==> src/rtl/del_cal_sequencer.sv <==
// Delay-calibration sequencer: takes over the GPIO config bus, selects delay-cal mode, then sweeps the shift amount.
// Optional abort input is enabled by defining DEL_CAL_SEQ_ABORT_EN.
module del_cal_sequencer #(
  parameter logic [15:0] MUX_SEL_ADDR   = 16'd3,
  parameter logic [15:0] SHIFT_AMT_ADDR = 16'd4,
  parameter logic [7:0]  DEL_CAL_SEL    = 8'd2,
  parameter int unsigned WR_HOLD        = 2,
  parameter int unsigned DWELL_CYCLES   = 64
) (
  input  logic        clk,
  input  logic        rst,
  input  logic [31:0] gpio_host_in,
  output logic [31:0] gpio_out,
  input  logic        start,
  input  logic [7:0]  shift_start,
  input  logic [7:0]  shift_count,
  input  logic [7:0]  restore_sel,
  output logic        del_trig,
  output logic        sample_strobe,
  output logic [7:0]  cur_shift,
  output logic        busy,
  output logic        done,
  output logic        host_collision
`ifdef DEL_CAL_SEQ_ABORT_EN
  ,
  input  logic        abort
`endif
);

  localparam logic [2:0] S_IDLE       = 3'd0;
  localparam logic [2:0] S_WR_SEL     = 3'd1;
  localparam logic [2:0] S_WR_SHIFT   = 3'd2;
  localparam logic [2:0] S_TRIG       = 3'd3;
  localparam logic [2:0] S_DWELL      = 3'd4;
  localparam logic [2:0] S_WR_RESTORE = 3'd5;
  localparam logic [2:0] S_DONE       = 3'd6;

  localparam logic [1:0] PH_SETUP   = 2'd0;
  localparam logic [1:0] PH_STROBE  = 2'd1;
  localparam logic [1:0] PH_RELEASE = 2'd2;

  localparam logic [15:0] HOLD_LAST  = 16'(WR_HOLD - 1);
  localparam logic [15:0] DWELL_LAST = 16'(DWELL_CYCLES - 1);

  logic [2:0]  state_q, state_d;
  logic [1:0]  phase_q, phase_d;
  logic [15:0] cnt_q, cnt_d;
  logic [7:0]  cur_shift_q, cur_shift_d;
  logic [7:0]  steps_q, steps_d;
  logic [7:0]  restore_q, restore_d;
  logic [15:0] addr_q, addr_d;
  logic [7:0]  data_q, data_d;
  logic        wclk_q, wclk_d;
  logic        del_trig_q, sample_strobe_q, done_q, busy_q;
  logic        coll_q, coll_d;
  logic        guard_q, guard_d;
  logic        host_wclk_q;
  logic        zero_done_s;
  logic        abort_pend_s;

`ifdef DEL_CAL_SEQ_ABORT_EN
  logic abort_q, abort_d;
  // An abort is remembered until the in-flight write has released, then steers to the restore write.
  assign abort_pend_s = abort_q | (abort & (state_q inside {S_WR_SEL, S_WR_SHIFT, S_TRIG, S_DWELL}));
  assign abort_d      = abort_pend_s & (state_d inside {S_WR_SEL, S_WR_SHIFT, S_TRIG, S_DWELL});

  // Abort latch
  always_ff @(posedge clk or posedge rst) begin
    if (rst) abort_q <= 1'b0;
    else     abort_q <= abort_d;
  end
`else
  assign abort_pend_s = 1'b0;
`endif

  // Sweep FSM and write sub-sequence next-state logic
  always_comb begin
    state_d     = state_q;
    phase_d     = phase_q;
    cnt_d       = cnt_q;
    cur_shift_d = cur_shift_q;
    steps_d     = steps_q;
    restore_d   = restore_q;
    addr_d      = addr_q;
    data_d      = data_q;
    wclk_d      = wclk_q;
    zero_done_s = 1'b0;
    case (state_q)
      S_IDLE: begin
        if (start) begin
          cur_shift_d = shift_start;
          steps_d     = shift_count;
          restore_d   = restore_sel;
          if (shift_count == 8'd0) zero_done_s = 1'b1;
          else                     state_d     = S_WR_SEL;
        end else begin
          state_d = S_IDLE;
        end
      end
      S_WR_SEL, S_WR_SHIFT, S_WR_RESTORE: begin
        case (phase_q)
          PH_SETUP: begin
            phase_d = PH_STROBE;
            wclk_d  = 1'b1;
            cnt_d   = 16'd0;
          end
          PH_STROBE: begin
            if (cnt_q == HOLD_LAST) begin
              phase_d = PH_RELEASE;
              wclk_d  = 1'b0;
            end else begin
              cnt_d = cnt_q + 16'd1;
            end
          end
          default: begin
            if (state_q == S_WR_RESTORE) state_d = S_DONE;
            else if (abort_pend_s)       state_d = S_WR_RESTORE;
            else if (state_q == S_WR_SEL) state_d = S_WR_SHIFT;
            else                         state_d = S_TRIG;
          end
        endcase
      end
      S_TRIG: begin
        if (abort_pend_s) state_d = S_WR_RESTORE;
        else              state_d = S_DWELL;
      end
      S_DWELL: begin
        if (abort_pend_s) begin
          state_d = S_WR_RESTORE;
        end else if (cnt_q == DWELL_LAST) begin
          if (steps_q > 8'd1) begin
            steps_d     = steps_q - 8'd1;
            cur_shift_d = cur_shift_q + 8'd1;
            state_d     = S_WR_SHIFT;
          end else begin
            state_d = S_WR_RESTORE;
          end
        end else begin
          cnt_d = cnt_q + 16'd1;
        end
      end
      S_DONE:  state_d = S_IDLE;
      default: state_d = S_IDLE;
    endcase
    // Every state entry starts a fresh counter; write states also load their address/data in SETUP.
    if (state_d != state_q) begin
      phase_d = PH_SETUP;
      cnt_d   = 16'd0;
      wclk_d  = 1'b0;
      case (state_d)
        S_WR_SEL:     begin addr_d = MUX_SEL_ADDR;   data_d = DEL_CAL_SEL; end
        S_WR_SHIFT:   begin addr_d = SHIFT_AMT_ADDR; data_d = cur_shift_d; end
        S_WR_RESTORE: begin addr_d = MUX_SEL_ADDR;   data_d = restore_d;   end
        default:      begin addr_d = addr_q;         data_d = data_q;      end
      endcase
    end else begin
      state_d = state_d;
    end
  end

  // Collision flag and handoff glitch guard next-state logic
  always_comb begin
    coll_d  = coll_q;
    guard_d = guard_q;
    if (busy_q && gpio_host_in[24] && !host_wclk_q) begin
      coll_d = 1'b1;
    end else if (state_q == S_IDLE && gpio_host_in[24] && gpio_host_in[15:0] == 16'hFFFF) begin
      coll_d = 1'b0;
    end else begin
      coll_d = coll_q;
    end
    if (state_q != S_IDLE && state_d == S_IDLE && gpio_host_in[24]) begin
      guard_d = 1'b1;
    end else if (!gpio_host_in[24]) begin
      guard_d = 1'b0;
    end else begin
      guard_d = guard_q;
    end
  end

  // State, datapath and registered outputs
  always_ff @(posedge clk or posedge rst) begin
    if (rst) begin
      state_q         <= S_IDLE;
      phase_q         <= PH_SETUP;
      cnt_q           <= 16'd0;
      cur_shift_q     <= 8'd0;
      steps_q         <= 8'd0;
      restore_q       <= 8'd0;
      addr_q          <= 16'd0;
      data_q          <= 8'd0;
      wclk_q          <= 1'b0;
      del_trig_q      <= 1'b0;
      sample_strobe_q <= 1'b0;
      done_q          <= 1'b0;
      busy_q          <= 1'b0;
      coll_q          <= 1'b0;
      guard_q         <= 1'b0;
      host_wclk_q     <= 1'b0;
    end else begin
      state_q         <= state_d;
      phase_q         <= phase_d;
      cnt_q           <= cnt_d;
      cur_shift_q     <= cur_shift_d;
      steps_q         <= steps_d;
      restore_q       <= restore_d;
      addr_q          <= addr_d;
      data_q          <= data_d;
      wclk_q          <= wclk_d;
      del_trig_q      <= (state_d == S_TRIG);
      sample_strobe_q <= (state_d == S_DWELL) && (cnt_d == DWELL_LAST);
      done_q          <= (state_d == S_DONE) || zero_done_s;
      busy_q          <= (state_d != S_IDLE) && (state_d != S_DONE);
      coll_q          <= coll_d;
      guard_q         <= guard_d;
      host_wclk_q     <= gpio_host_in[24];
    end
  end

  // Bus mux: idle is a live passthrough with the handoff guard masking a held w_clk
  always_comb begin
    if (state_q == S_IDLE) begin
      gpio_out     = gpio_host_in;
      gpio_out[24] = gpio_host_in[24] & ~guard_q;
    end else begin
      gpio_out = {7'b0, wclk_q, data_q, addr_q};
    end
  end

  assign del_trig       = del_trig_q;
  assign sample_strobe  = sample_strobe_q;
  assign cur_shift      = cur_shift_q;
  assign busy           = busy_q;
  assign done           = done_q;
  assign host_collision = coll_q;

endmodule

==> config.mk <==
export PLATFORM = ihp-sg13g2
export DESIGN_NAME = del_cal_sequencer
export DESIGN_NICKNAME = d
export VERILOG_FILES = /design/src/rtl/del_cal_sequencer.sv
export SDC_FILE = /design/constraint.sdc
export NUM_CORES = 1
export LEC_CHECK = 0
export ABC_AREA = 1
export BUFFER_PORTS_ARGS = -buffer_cell sg13g2_buf_2
export CAP_MARGIN = 10
export CORE_ASPECT_RATIO = 1.2
export CORE_MARGIN = 24
export CORE_UTILIZATION = 40
export DETAILED_ROUTE_END_ITERATION = 16
export PLACE_DENSITY = 0.66
export SLEW_MARGIN = 40
export SYNTH_ARGS = -nofsm -noshare
export SYNTH_HDL_FRONTEND = slang
export SYNTH_SLANG_ARGS = --single-unit
export TNS_END_PERCENT = 20
==> constraint.sdc <==
create_clock -name clk -period 2.1 [get_ports clk]
set_clock_uncertainty 0.1 [all_clocks]
set_input_delay 0.21 -clock clk [delete_from_list [all_inputs] [get_ports clk]]
set_output_delay 0.21 -clock clk [all_outputs]
set_load 0.005 [all_outputs]
# After elaboration in Yosys (flattened, before gate mapping)
# Index checks and enable logic that the tools add are counted.
# op_classes
n_mux,41
bitwise_logic,2
reduce_logical,29
order_cmp,1
n_addsub,3
eq_ne,23
# ops
operator,count
one-hot mux 16 bit (2 select lines),3
2-to-1 mux 8 bit,8
2-to-1 mux 16 bit,3
"equality test 16 x 6 -> 1 bit, second input constant",2
2-to-1 mux 32 bit,1
one-hot mux 8 bit (2 select lines),2
one-hot mux 8 bit (3 select lines),1
2-to-1 mux 3 bit,6
"adder 16 x 1 -> 16 bit, second input constant",1
"equality test 16 x 1 -> 1 bit, second input constant",1
"equality test 16 bit, second input constant",1
"equality test 3 bit, second input constant",5
"equality test 3 x 2 -> 1 bit, second input constant",4
one-hot mux 3 bit (4 select lines),1
nonzero test 3 bit,4
2-to-1 mux 1 bit,11
"adder 8 x 1 -> 8 bit, second input constant",1
"greater-than comparator 8 x 1 -> 1 bit, second input constant",1
logical AND 1 bit,8
zero test 8 bit,1
nonzero test 2 bit,4
"subtractor 8 x 1 -> 8 bit, second input constant",1
"equality test 3 x 1 -> 1 bit, second input constant",2
zero test 3 bit,2
other kinds (18),25
# totals
output_inout_bits,45
in_bits,59
elab_cells,115
regBits,77

# Longest topological paths before layout
# Gate-level depths: netlist (run 1).
# depth
word_depth,9
depth_mapped,18
depth_no_buf,17

# Worst setup path after synthesis (run 1)
# No wires, ideal clock.
# synth_path
path_kind,register to register
startpoint,reg cnt_q[1]
endpoint,reg cnt_q[15]
arrival_ns,1.477
synth_period_minus_slack_ns,1.694
stages_incl_launch_ff,13
setup_ns,0.117
t_required_ns,1.883
setup_slack_ns,0.406
cell_sequence,dfrbpq_1 -> nand2_2 -> nor3_2 -> nand3_1 -> nor2_2 -> nand3_1 -> nor2b_2 -> nand3_1 -> nor2_2 -> nand3_1 -> nand3b_1 -> o21ai_1 -> and2_1
# synth_between
elab_chain_len,5
elab_cells_between_ends,11
# synth_rtl
item,line,text
"start, declared",47,"logic [15:0] cnt_q, cnt_d;"
"start signal, assigned",203,cnt_q <= cnt_d;
adder 16 x 1 -> 16 bit (tied with other cells),"112, 139",
2-to-1 mux 16 bit / 2-to-1 mux 3 bit (equally long branches),"108, 130",
one-hot mux 16 bit (2 select lines) / one-hot mux 3 bit (4 select lines) (equally long branches),"101, 88",
one-hot mux 16 bit (2 select lines) / != test 3 bit (equally long branches),"88, 146",
2-to-1 mux 16 bit (*),146,if (state_d != state_q) begin
net cnt_d[15],47,
# The timed path passes the listed nets; every way through them passes the cells marked *.
# A chain may end at the register's enable or synchronous reset.

# Worst setup path in the final report (run 1)
# layout_path
startpoint,reg cnt_q[0]
endpoint,reg sample_strobe_q (netlist: sample_strobe)
# layout_between
elab_chain_len,7
elab_cells_between_ends,14
# layout_rtl
item,line,text
adder 16 x 1 -> 16 bit (tied with other cells),"112, 139",
2-to-1 mux 16 bit / 2-to-1 mux 3 bit (equally long branches),"108, 130",
one-hot mux 16 bit (2 select lines) / one-hot mux 3 bit (4 select lines) (equally long branches),"101, 88",
one-hot mux 16 bit (2 select lines) / != test 3 bit (equally long branches),"88, 146",
2-to-1 mux 16 bit (*),146,
net cnt_d[14],47,
equality test 16 x 6 -> 1 bit (*),211,sample_strobe_q <= (state_d == S_DWELL) && (cnt_d == DWELL_LAST);
logical AND 1 bit (*),211,
"end signal, assigned",211,
"end, declared",54,"logic del_trig_q, sample_strobe_q, done_q, busy_q;"
# Marked as above.

==> results of run 1 <==
routing by layer:
layer	vias to the layer above	global-route usage
Metal4	0	0.00240
Metal3	143	0.0931
Metal1	2018	-
Metal5	-	0
Metal2	1731	0.192
critical path, cell delays in order, from the launching register on:
cell and delay, ns:
dfrbpq_1 0.20, nand2_2 0.08, nor3_2 0.14, nand3_1 0.16, buf_2 0.12, nor2_2 0.08
nand3_1 0.16, nor2b_2 0.11, nand3_1 0.19, nor2_2 0.13, nand3_1 0.16, buf_1 0.11
nand3_1 0.05, a21oi_1 0.08, nor3_1 0.10
state kept, by name (all words and copies together) (netlist names):
name,count
cur_shift,8
done,1
restore_q,8
busy,1
addr_q,2
guard_q,1
del_trig,1
cnt_q,16
phase_q,2
sample_strobe,1
host_wclk_q,1
data_q,8
state_q,3
host_collision,1
steps_q,8
metrics by stage:
step	hold WS [ns]	area (um2)
final	0.0122	8570
after detailed placement	0.157	7780
after CTS	0.000561	8400
after floorplan	0.142	6680
after global routing	0.00148	8570
after global placement	0.148	7780
synth_stat cells:
| cell type | count |
|---|---|
| nand3_1 | 28 |
| nor2b_1 | 31 |
| inv_4 | 2 |
| nor2b_2 | 1 |
| nand4_1 | 5 |
| inv_2 | 3 |
| a21o_1 | 1 |
| xor2_1 | 1 |
| a22oi_1 | 20 |
| a221oi_1 | 1 |
| buf_2 | 3 |
| nor3_2 | 2 |
| a21oi_1 | 23 |
| nand2b_1 | 10 |
| nor2_1 | 63 |
| nand2_1 | 100 |
| nor3_1 | 8 |
| inv_1 | 63 |
| nand2_2 | 3 |
| nor2_2 | 4 |
| nand3b_1 | 3 |
| buf_1 | 9 |
| and2_1 | 1 |
| o21ai_1 | 37 |
| mux2_1 | 12 |
| dfrbpq_1 | 62 |
| buf_4 | 2 |
| nor4_1 | 1 |
power by group through the flow:
stage / logic (W) / clock network [W] / registers, W
floorplan: 0.0000234 / 0 / 0.00155
CTS: 0.0000879 / 0.000927 / 0.00154
finish: 0.0000886 / 0.000904 / 0.00154
global route: 0.0000965 / 0.000977 / 0.00154
global placement: 0.0000714 / 0 / 0.00155
detailed placement: 0.0000726 / 0 / 0.00155
cell type report:
type | count | area share
clock inverters | 2 | 0.00127
multi-input cells | 355 | 0.369
flip-flops and latches | 62 | 0.355
clock buffers | 17 | 0.0457
repair buffers | 173 | 0.185
inverters | 68 | 0.0451
worst paths after layout:
path / start / endpoint / slack [ns] / depth (start not counted)
setup / recovery: cnt_q[0]$_DFF_PP0_ / sample_strobe$_DFF_PP0_ / -0.008 / 14
setup reg to reg: cnt_q[0]$_DFF_PP0_ / sample_strobe$_DFF_PP0_ / -0.008 / 14
hold / removal: shift_start[2] / cur_shift[2]$_DFF_PP0_ / 0.01 / 3
max in group asynchronous: rst / state_q[0]$_DFF_PP0_ / 1.31 / 4
min in group asynchronous: rst / done$_DFF_PP0_ / 0.04 / 2
hold reg to reg: host_wclk_q$_DFF_PP0_ / host_collision$_DFFE_PP0P_ / 0.16 / 1
cells in the final DEF (no fill, tap or decap), drive strengths merged:
cell	n
buf	176
nand2	103
inv	70
nor2	67
dfrbpq	62
o21ai	37
nor2b	32
nand3	28
a21oi	23
a22oi	20
dlygate4sd3	14
mux2	12
nand2b	10
nor3	10
nand4	5
nand3b	3
a221oi	1
xor2	1
and2	1
nor4	1
a21o	1
kinds of logic after synthesis:
logic type      Yosys count  synth area share
compound gates           82             0.118
buf+inv                  82            0.0760
mux                      12            0.0326
simple gates            260             0.317
flops                    62             0.455
xor+xnor                  1           0.00217
what timing repair did:
item                                    4_1_cts  5_1_grt
setup buffers                                 0       17
endpoints found under the hold margin        15        1
endpoints found under the setup margin        0       27
gates resized for setup                       0       10
hold buffers                                 13        1
==> flow_summary_export.csv, run 1 <==
group,metric,value,unit
layout,n_fill_cell,970,
synthesis,synth_cell_types,28,
route,drt-wirelength-per-cell,24.3,um
place,port_buffers,103,
synthesis,synthTopCellsByArea,"dfrbpq_1 (45%), nand2_1 (11%), nor2_1 (6.8%)",
cts,path_clk_slew,0.03,ns
timing,finalSetupViolCount,1,
critical_path,critPathArrivalTime,2.20,ns
timing,drv_slew,0,
route,post_drt_via_cell_ratio,5.75,
synthesis,netlist_area,0.00668,mm2
floorplan,core-area,0.0160,mm2
synthesis,ys_seq_elements,62,
route,vias,3892,
layout,seq_area,0.00304,mm2
power,peakVddDrop,0.00379,V
layout,stdcell_count,677,
outcome,violations,"max-fanout violations, negative setup slack",
timing,setup_tns,-0.00758,ns
global_routing,grt_usage,0.0690,
timing,hold_viol,0,
route,drt-initial-drc-count,194,
synthesis,synthCells,499,
synthesis,syn_avg_cell_area,13.4,um2
place,dp_slack,0.0747,ns
cts,cts_buffer_depth,2,
critical_path,cp-start-kind,"flip-flop",
power,powerDensity,295,mW/mm2
power,cellLeakagePower,507,nW
critical_path,worstPathRequired,2.20,ns
power,netSwitchingPower,0.000364,W
floorplan,dieWidth,166,um
synthesis,ys_seq_area_frac,0.455,
layout,drive_gt1_frac,0.216,
synthesis,synth_nets,558,
route,drt_wl_total,16500,um
cts,clkSinkCount,62,
power,seqPwrFrac,0.608,
worst_hold_path,min-delay-path-class,"in -> reg",
timing,slew_headroom,0.831,
power,p_total,0.00253,W
power,p_comb_frac,0.035,
layout,antennaDiodeCount,0,
outcome,status,"complete, but fails checks",
timing,fin_crit,2.11,ns
global_routing,gr-total-overflow,0,
power,p_clk_frac,0.357,
route,wl_metal4,717,um
critical_path,path_class,"reg -> reg",
run,drv_cap,0,
global_routing,grt_start_max_net_pins,17,
place,hpwl,13300,um
cts,cts_made_buffers,17,
timing,worst_slew_pin_slew,0.423,ns
layout,syn_to_final_growth,28.3,%
route,metal3_length,5910,um
floorplan,die-area,0.0315,mm2
synthesis,synth_area_leader_cell,"dfrbpq_1",
timing,layout_setup_ws,-0.00758,ns
layout,finalNetCount,736,
timing,finalCritPeriodShare,1.00,
global_routing,grt_pass1_vias,3777,
critical_path,end_kind,"flip-flop",
timing,drv_fanout,1,
timing,rsz0062_at_grt,"true",
floorplan,die_y,190,um
route,ant_nets,0,
place,dp_cells,627,
route,drc,0,
global_routing,grt_pass1_wl,24900,um
power,swShare,0.144,
timing,fmax,0.474,GHz
floorplan,io_pins,104,
place,place.gp.congestion,0.534,
floorplan,initial_utilization,0.418,
power,p_int,0.00217,W
floorplan,fp-row-count,36,
route,highest_layer,"Metal4",
synthesis,synth_warnings,1,
cts,htreeDepth,4,
synthesis,yosysTopAreaCellShare,0.455,
floorplan,n_tap_cell,0,
route,wl_metal2,9830,um
cts,clock_latency,0.33,ns
layout,fin_util,0.536,
layout,multi_input_area,0.00316,mm2
critical_path,path_max_fanout,4,
global_routing,antenna_found_initial,0,
cts,tritoncts,"built",
cts,ctsRootBufferMaster,"buf_4",
route,drtPass1Iterations,5,
Power figures use the tool's default switching activity.
==> run 2, diff against run 1 <==
RECOVER_POWER = 100   (was not set)
==> flow_summary_export.csv, run 2 (synthesis results as in run 1) <==
group,metric,value,unit
outcome,status,"complete, but fails checks",
outcome,violations,"max-fanout violations, negative setup slack",
route,wl_metal4,663,um
power,p_clk_frac,0.358,
layout,finalNetCount,736,
route,drt_wl_total,16500,um
route,metal3_length,5930,um
place,hpwl,13300,um
critical_path,path_buf_inv,2,
critical_path,path_class,"reg -> reg",
critical_path,critical-path-max-stage-delay,0.21,ns
critical_path,cp-start-kind,"flip-flop",
layout,regMostFlops,"cnt_q",
cts,clkSinkCount,62,
cts,tritoncts,"built",
critical_path,critPathArrivalTime,2.21,ns
timing,finalSetupViolCount,1,
power,peakVddDrop,0.00397,V
floorplan,core-area,0.0160,mm2
run,drv_cap,0,
layout,antennaDiodeCount,0,
timing,layout_setup_ws,-0.0139,ns
floorplan,dieWidth,166,um
critical_path,crit_top_cell,"nand3_1",
power,swShare,0.145,
cts,cts_made_buffers,17,
timing,holdWs,0.0117,ns
global_routing,grt_usage,0.0690,
power,powerDensity,297,mW/mm2
route,wl_metal2,9870,um
layout,largest_register_ffs,16,
timing,hold_viol,0,
power,p_comb_frac,0.035,
critical_path,end_kind,"flip-flop",
route,drt-wirelength-per-cell,24.3,um
power,p_total,0.00253,W
floorplan,die_y,190,um
route,post_drt_via_cell_ratio,5.72,
floorplan,die-area,0.0315,mm2
route,ant_nets,0,
floorplan,io_pins,104,
critical_path,path_max_fanout,4,
global_routing,grt_pass1_vias,3777,
floorplan,initial_utilization,0.418,
timing,fin_crit,2.11,ns
global_routing,antenna_found_initial,0,
worst_hold_path,min-delay-path-class,"in -> reg",
timing,finalCritPeriodShare,1.01,
timing,worst_slew_pin_slew,0.414,ns
cts,cts_buffer_depth,2,
critical_path,path_delay_family,"simple AND/OR/NAND/NOR gates",
route,drc,0,
cts,ctsRootBufferMaster,"buf_4",
critical_path,worstPathRequired,2.20,ns
power,p_int,0.00217,W
timing,drv_slew,0,
timing,slew_headroom,0.835,
power,cellLeakagePower,506,nW
cts,path_clk_slew,0.04,ns
critical_path,path_cells,"nand2_2, nor3_2, nand3_1, buf_2, nor2_2, nand3_1, nor2b_2, nand3_1, nor2_2, nand3_1, buf_1, nand3_1, a21oi_1, nor3_1",
power,seqPwrFrac,0.607,
global_routing,grt_start_max_net_pins,17,
global_routing,gr-total-overflow,0,
layout,layout_common_cells,"nand2_1 (100), buf_2 (93), inv_1 (65), buf_1 (65), nor2_1 (62)",
route,drtPass1Iterations,4,
power,netSwitchingPower,0.000367,W
floorplan,fp-row-count,36,
cts,htreeDepth,4,
global_routing,grt_pass1_wl,24900,um
layout,final_common_cell,"nand2_1",
timing,fmax,0.473,GHz
route,drt-initial-drc-count,225,
place,place.gp.congestion,0.534,
layout,syn_to_final_growth,27.8,%
floorplan,n_tap_cell,0,
critical_path,worst_path_max_delay_cell,"dfrbpq_1",
layout,drive_gt1_frac,0.194,
timing,drv_fanout,1,
cts,clock_latency,0.33,ns
route,vias,3870,
timing,rsz0062_at_grt,"true",
place,port_buffers,103,
run 2: changes by cell type in the layout (fill, tap and decap cells not counted):
cell,change
buf_1,+14
buf_2,-14
nor2_1,+1
nor2_2,-1
run 2: power groups by stage:
stage               logic [W]  registers [W]  clock network (W)
floorplan           0.0000234        0.00155                  0
finish              0.0000883        0.00154           0.000908
global placement    0.0000714        0.00155                  0
global route        0.0000963        0.00154           0.000977
detailed placement  0.0000726        0.00155                  0
CTS                 0.0000879        0.00154           0.000927
run 2: through the flow:
step | setup TNS (ns) | utilization | setup WS, ns | area, um2 | cells
5_1_grt | -0.262 | 0.534 | -0.128 | 8540 | 677
3_5_place_dp | 0 | 0.486 | 0.0747 | 7780 | 627
4_1_cts | 0 | 0.525 | 0.0587 | 8400 | 659
2_1_floorplan | 0 | - | 0.406 | 6680 | 499
3_3_place_gp | 0 | 0.486 | 0.167 | 7780 | 627
6_report | -0.0139 | 0.534 | -0.0139 | 8540 | 677
run 2: path summary, 6_finish.rpt:
check                                       from                    endpoint  slack [ns]  depth (start not counted)
min in group asynchronous                    rst              done$_DFF_PP0_        0.04                          2
max in group asynchronous                    rst        state_q[0]$_DFF_PP0_        1.31                          4
hold / removal                    shift_count[3]      steps_q[3]$_DFFE_PP0P_        0.01                          3
hold reg to reg            host_wclk_q$_DFF_PP0_  host_collision$_DFFE_PP0P_        0.16                          1
setup reg to reg              cnt_q[0]$_DFF_PP0_     sample_strobe$_DFF_PP0_       -0.01                         14
setup / recovery              cnt_q[0]$_DFF_PP0_     sample_strobe$_DFF_PP0_       -0.01                         14
run 2: area by class of cell:
cell class                      count  area [um2]
Clock inverter                      2        10.9
Clock buffer                       17         392
Multi-Input combinational cell    355        3160
Inverter                           68         386
Timing Repair Buffer              173        1560
Fill cell                         978        7460
Sequential cell                    62        3040
run 2: metal layers:
| layer | GRT usage | vias up | part of all wire |
|---|---|---|---|
| Metal1 | - | 2019 | - |
| Metal2 | 0.192 | 1725 | 0.60 |
| Metal3 | 0.0931 | 126 | 0.36 |
| Metal4 | 0.00240 | 0 | 0.040 |
| Metal5 | 0 | - | 0 |
run 2: repair_timing:
item,in CTS,in global routing
hold endpoints to repair,15,1
setup endpoints to repair,0,27
gates resized for setup,0,10
setup buffers,0,17
hold buffers,13,1
run 2: worst reg2reg max path, stage by stage (launching register included):
cell      delay, ns
dfrbpq_1       0.21
nand2_2        0.08
nor3_2         0.14
nand3_1        0.16
buf_2          0.12
nor2_2         0.08
nand3_1        0.16
nor2b_2        0.11
nand3_1        0.19
nor2_2         0.13
nand3_1        0.16
buf_1          0.11
nand3_1        0.05
a21oi_1        0.08
nor3_1         0.10
==> run 3, diff against run 2 <==
GPL_TIMING_DRIVEN = 0   (was not set)
RECOVER_POWER = 25   (was 100)
==> flow_summary_export.csv, run 3 (synthesis results as in run 1) <==
group,metric,value,unit
timing,fin_crit,2.00,ns
layout,finalNetCount,747,
timing,layout_setup_ws,0.101,ns
critical_path,cp-start-kind,"flip-flop",
power,powerDensity,293,mW/mm2
layout,multi_input_area,0.00319,mm2
cts,htreeDepth,4,
power,cellLeakagePower,507,nW
power,p_total,0.00255,W
place,port_buffers,103,
cts,clock_latency,0.34,ns
worst_hold_path,min-delay-path-class,"in -> reg",
global_routing,gr-usage-metal2,0.202,
global_routing,grt_start_max_net_pins,17,
timing,rsz0062_at_grt,"true",
power,peakVddDrop,0.00392,V
layout,layout_common_cells,"buf_2 (112), nand2_1 (97), inv_1 (65)",
critical_path,worstRegToRegCells,13,
critical_path,critical-path-max-stage-delay,0.22,ns
timing,finalCritPeriodShare,0.952,
layout,n_fill_cell,920,
cts,cts_buffer_depth,2,
route,drc,0,
layout,antennaDiodeCount,0,
timing,worst_slew_pin_slew,0.258,ns
worst_hold_path,holdPathStages,3,
layout,largest_register_ffs,16,
cts,cts_made_buffers,17,
global_routing,antenna_found_initial,0,
layout,drive_gt1_frac,0.233,
timing,finalSetupViolCount,0,
timing,holdWs,0.00904,ns
critical_path,worst_path_max_delay_cell,"dfrbpq_1",
floorplan,n_tap_cell,0,
route,drt-wirelength-per-cell,24.3,um
route,wl_metal2,10100,um
timing,fmax,0.500,GHz
outcome,violations,"max-fanout violations",
place,hpwl,13100,um
place,place.gp.congestion,0.526,
layout,final_common_cell,"buf_2",
critical_path,path_max_fanout,4,
floorplan,core-area,0.0160,mm2
route,drtPass1Iterations,5,
layout,fin_util,0.543,
critical_path,critPathArrivalTime,2.10,ns
critical_path,path_cells,"nand2_2, nor3_2, nand3_1, buf_1, nor2_2, nand3_1, nor2b_2, nand3_1, nor2_2, nand3_1, a21oi_1, o21ai_1, nor3_1",
run,drv_cap,0,
global_routing,grtUsagemetal3,0.0934,
route,wl_metal4,623,um
critical_path,worstPathRequired,2.20,ns
outcome,status,"complete, but fails checks",
critical_path,path_class,"reg -> reg",
cts,clkSinkCount,62,
cts,tritoncts,"built",
timing,drv_fanout,1,
route,post_drt_via_cell_ratio,5.69,
critical_path,end_kind,"flip-flop",
cts,ctsRootBufferMaster,"buf_4",
critical_path,crit_top_cell,"nand3_1",
floorplan,die-area,0.0315,mm2
layout,regMostFlops,"cnt_q",
global_routing,grt_util_metal4,0.000988,
floorplan,io_pins,104,
layout,seq_area,0.00304,mm2
route,metal3_length,5960,um
floorplan,dieWidth,166,um
global_routing,gr-total-overflow,0,
route,vias,3914,
floorplan,fp-row-count,36,
global_routing,grt_pass1_vias,3844,
floorplan,initial_utilization,0.418,
route,drt-initial-drc-count,235,
timing,hold_viol,0,
global_routing,grt_usage,0.0707,
timing,slew_headroom,0.897,
global_routing,grt_busiest_layer,"Metal2",
timing,drv_slew,0,
route,ant_nets,0,
layout,syn_to_final_growth,30.1,%
route,drt_wl_total,16700,um
floorplan,die_y,190,um
cts,path_clk_slew,0.03,ns
place,dp_slack,-0.183,ns
global_routing,grt_pass1_wl,25600,um
## run 3: cell types whose count changed in the layout (fill, tap and decap cells not counted), sizes merged
cell,change
buf,+12
dlygate4sd3,-1
## run 3: path summary, 6_finish.rpt
path                            slack (ns)             startpoint                         end
min in group asynchronous             0.34                    rst       data_q[0]$_DFFE_PP0P_
worst max register to register        0.10     cnt_q[1]$_DFF_PP0_     sample_strobe$_DFF_PP0_
worst max-delay path                  0.10     cnt_q[1]$_DFF_PP0_     sample_strobe$_DFF_PP0_
max in group asynchronous             1.25                    rst      restore_q[7]$_DFF_PP0_
worst min register to register        0.16  host_wclk_q$_DFF_PP0_  host_collision$_DFFE_PP0P_
worst min-delay path                 0.009         shift_start[7]      cur_shift[7]$_DFF_PP0_
## run 3: metal layers
| metal | share of wire | vias up |
|---|---|---|
| Metal5 | 0.0013 | - |
| Metal4 | 0.037 | 2 |
| Metal3 | 0.36 | 133 |
| Metal2 | 0.60 | 1738 |
| Metal1 | - | 2041 |
## run 3: cell type report
class | count | share of cell area
clock inverters | 2 | 0.00125
flip-flops and latches | 62 | 0.350
clock buffers | 17 | 0.0451
repair buffers | 170 | 0.179
inverters | 68 | 0.0445
plain buffers | 14 | 0.0140
multi-input cells | 355 | 0.367
## run 3: timing repair
action / 4_1_cts / 5_1_grt
setup endpoints to repair: 18 / 23
hold buffers: 13 / 0
setup buffers: 4 / 25
gates resized for setup: 4 / 17
pin swaps: 3 / 7
hold endpoints to repair: 15 / 0
## run 3: through the flow
| step | TNS, ns | area [um2] | instances |
|---|---|---|---|
| after CTS | 0 | 8450 | 663 |
| after detailed placement | -1.23 | 7800 | 627 |
| after global routing | -0.164 | 8690 | 688 |
| final | 0 | 8690 | 688 |
| after global placement | -1.02 | 7620 | 602 |
| after floorplan | 0 | 6680 | 499 |
## run 3: critical path, delay by kind of cell, from the launching register on
kind                   cells  cell delay (ns)
buffers and inverters      1             0.10
AND/OR/NAND/NOR           10             1.26
flip-flops                 1             0.22
AO/OA/AOI/OAI              2             0.20
## run 3: report_power, final
| group | switching [W] | internal (W) | total, W |
|---|---|---|---|
| combinational | 0.0000358 | 0.0000520 | 0.0000879 |
| sequential | 0.00000104 | 0.00154 | 0.00154 |
| clock | 0.000345 | 0.000576 | 0.000922 |
| total | 0.000382 | 0.00216 | 0.00255 |
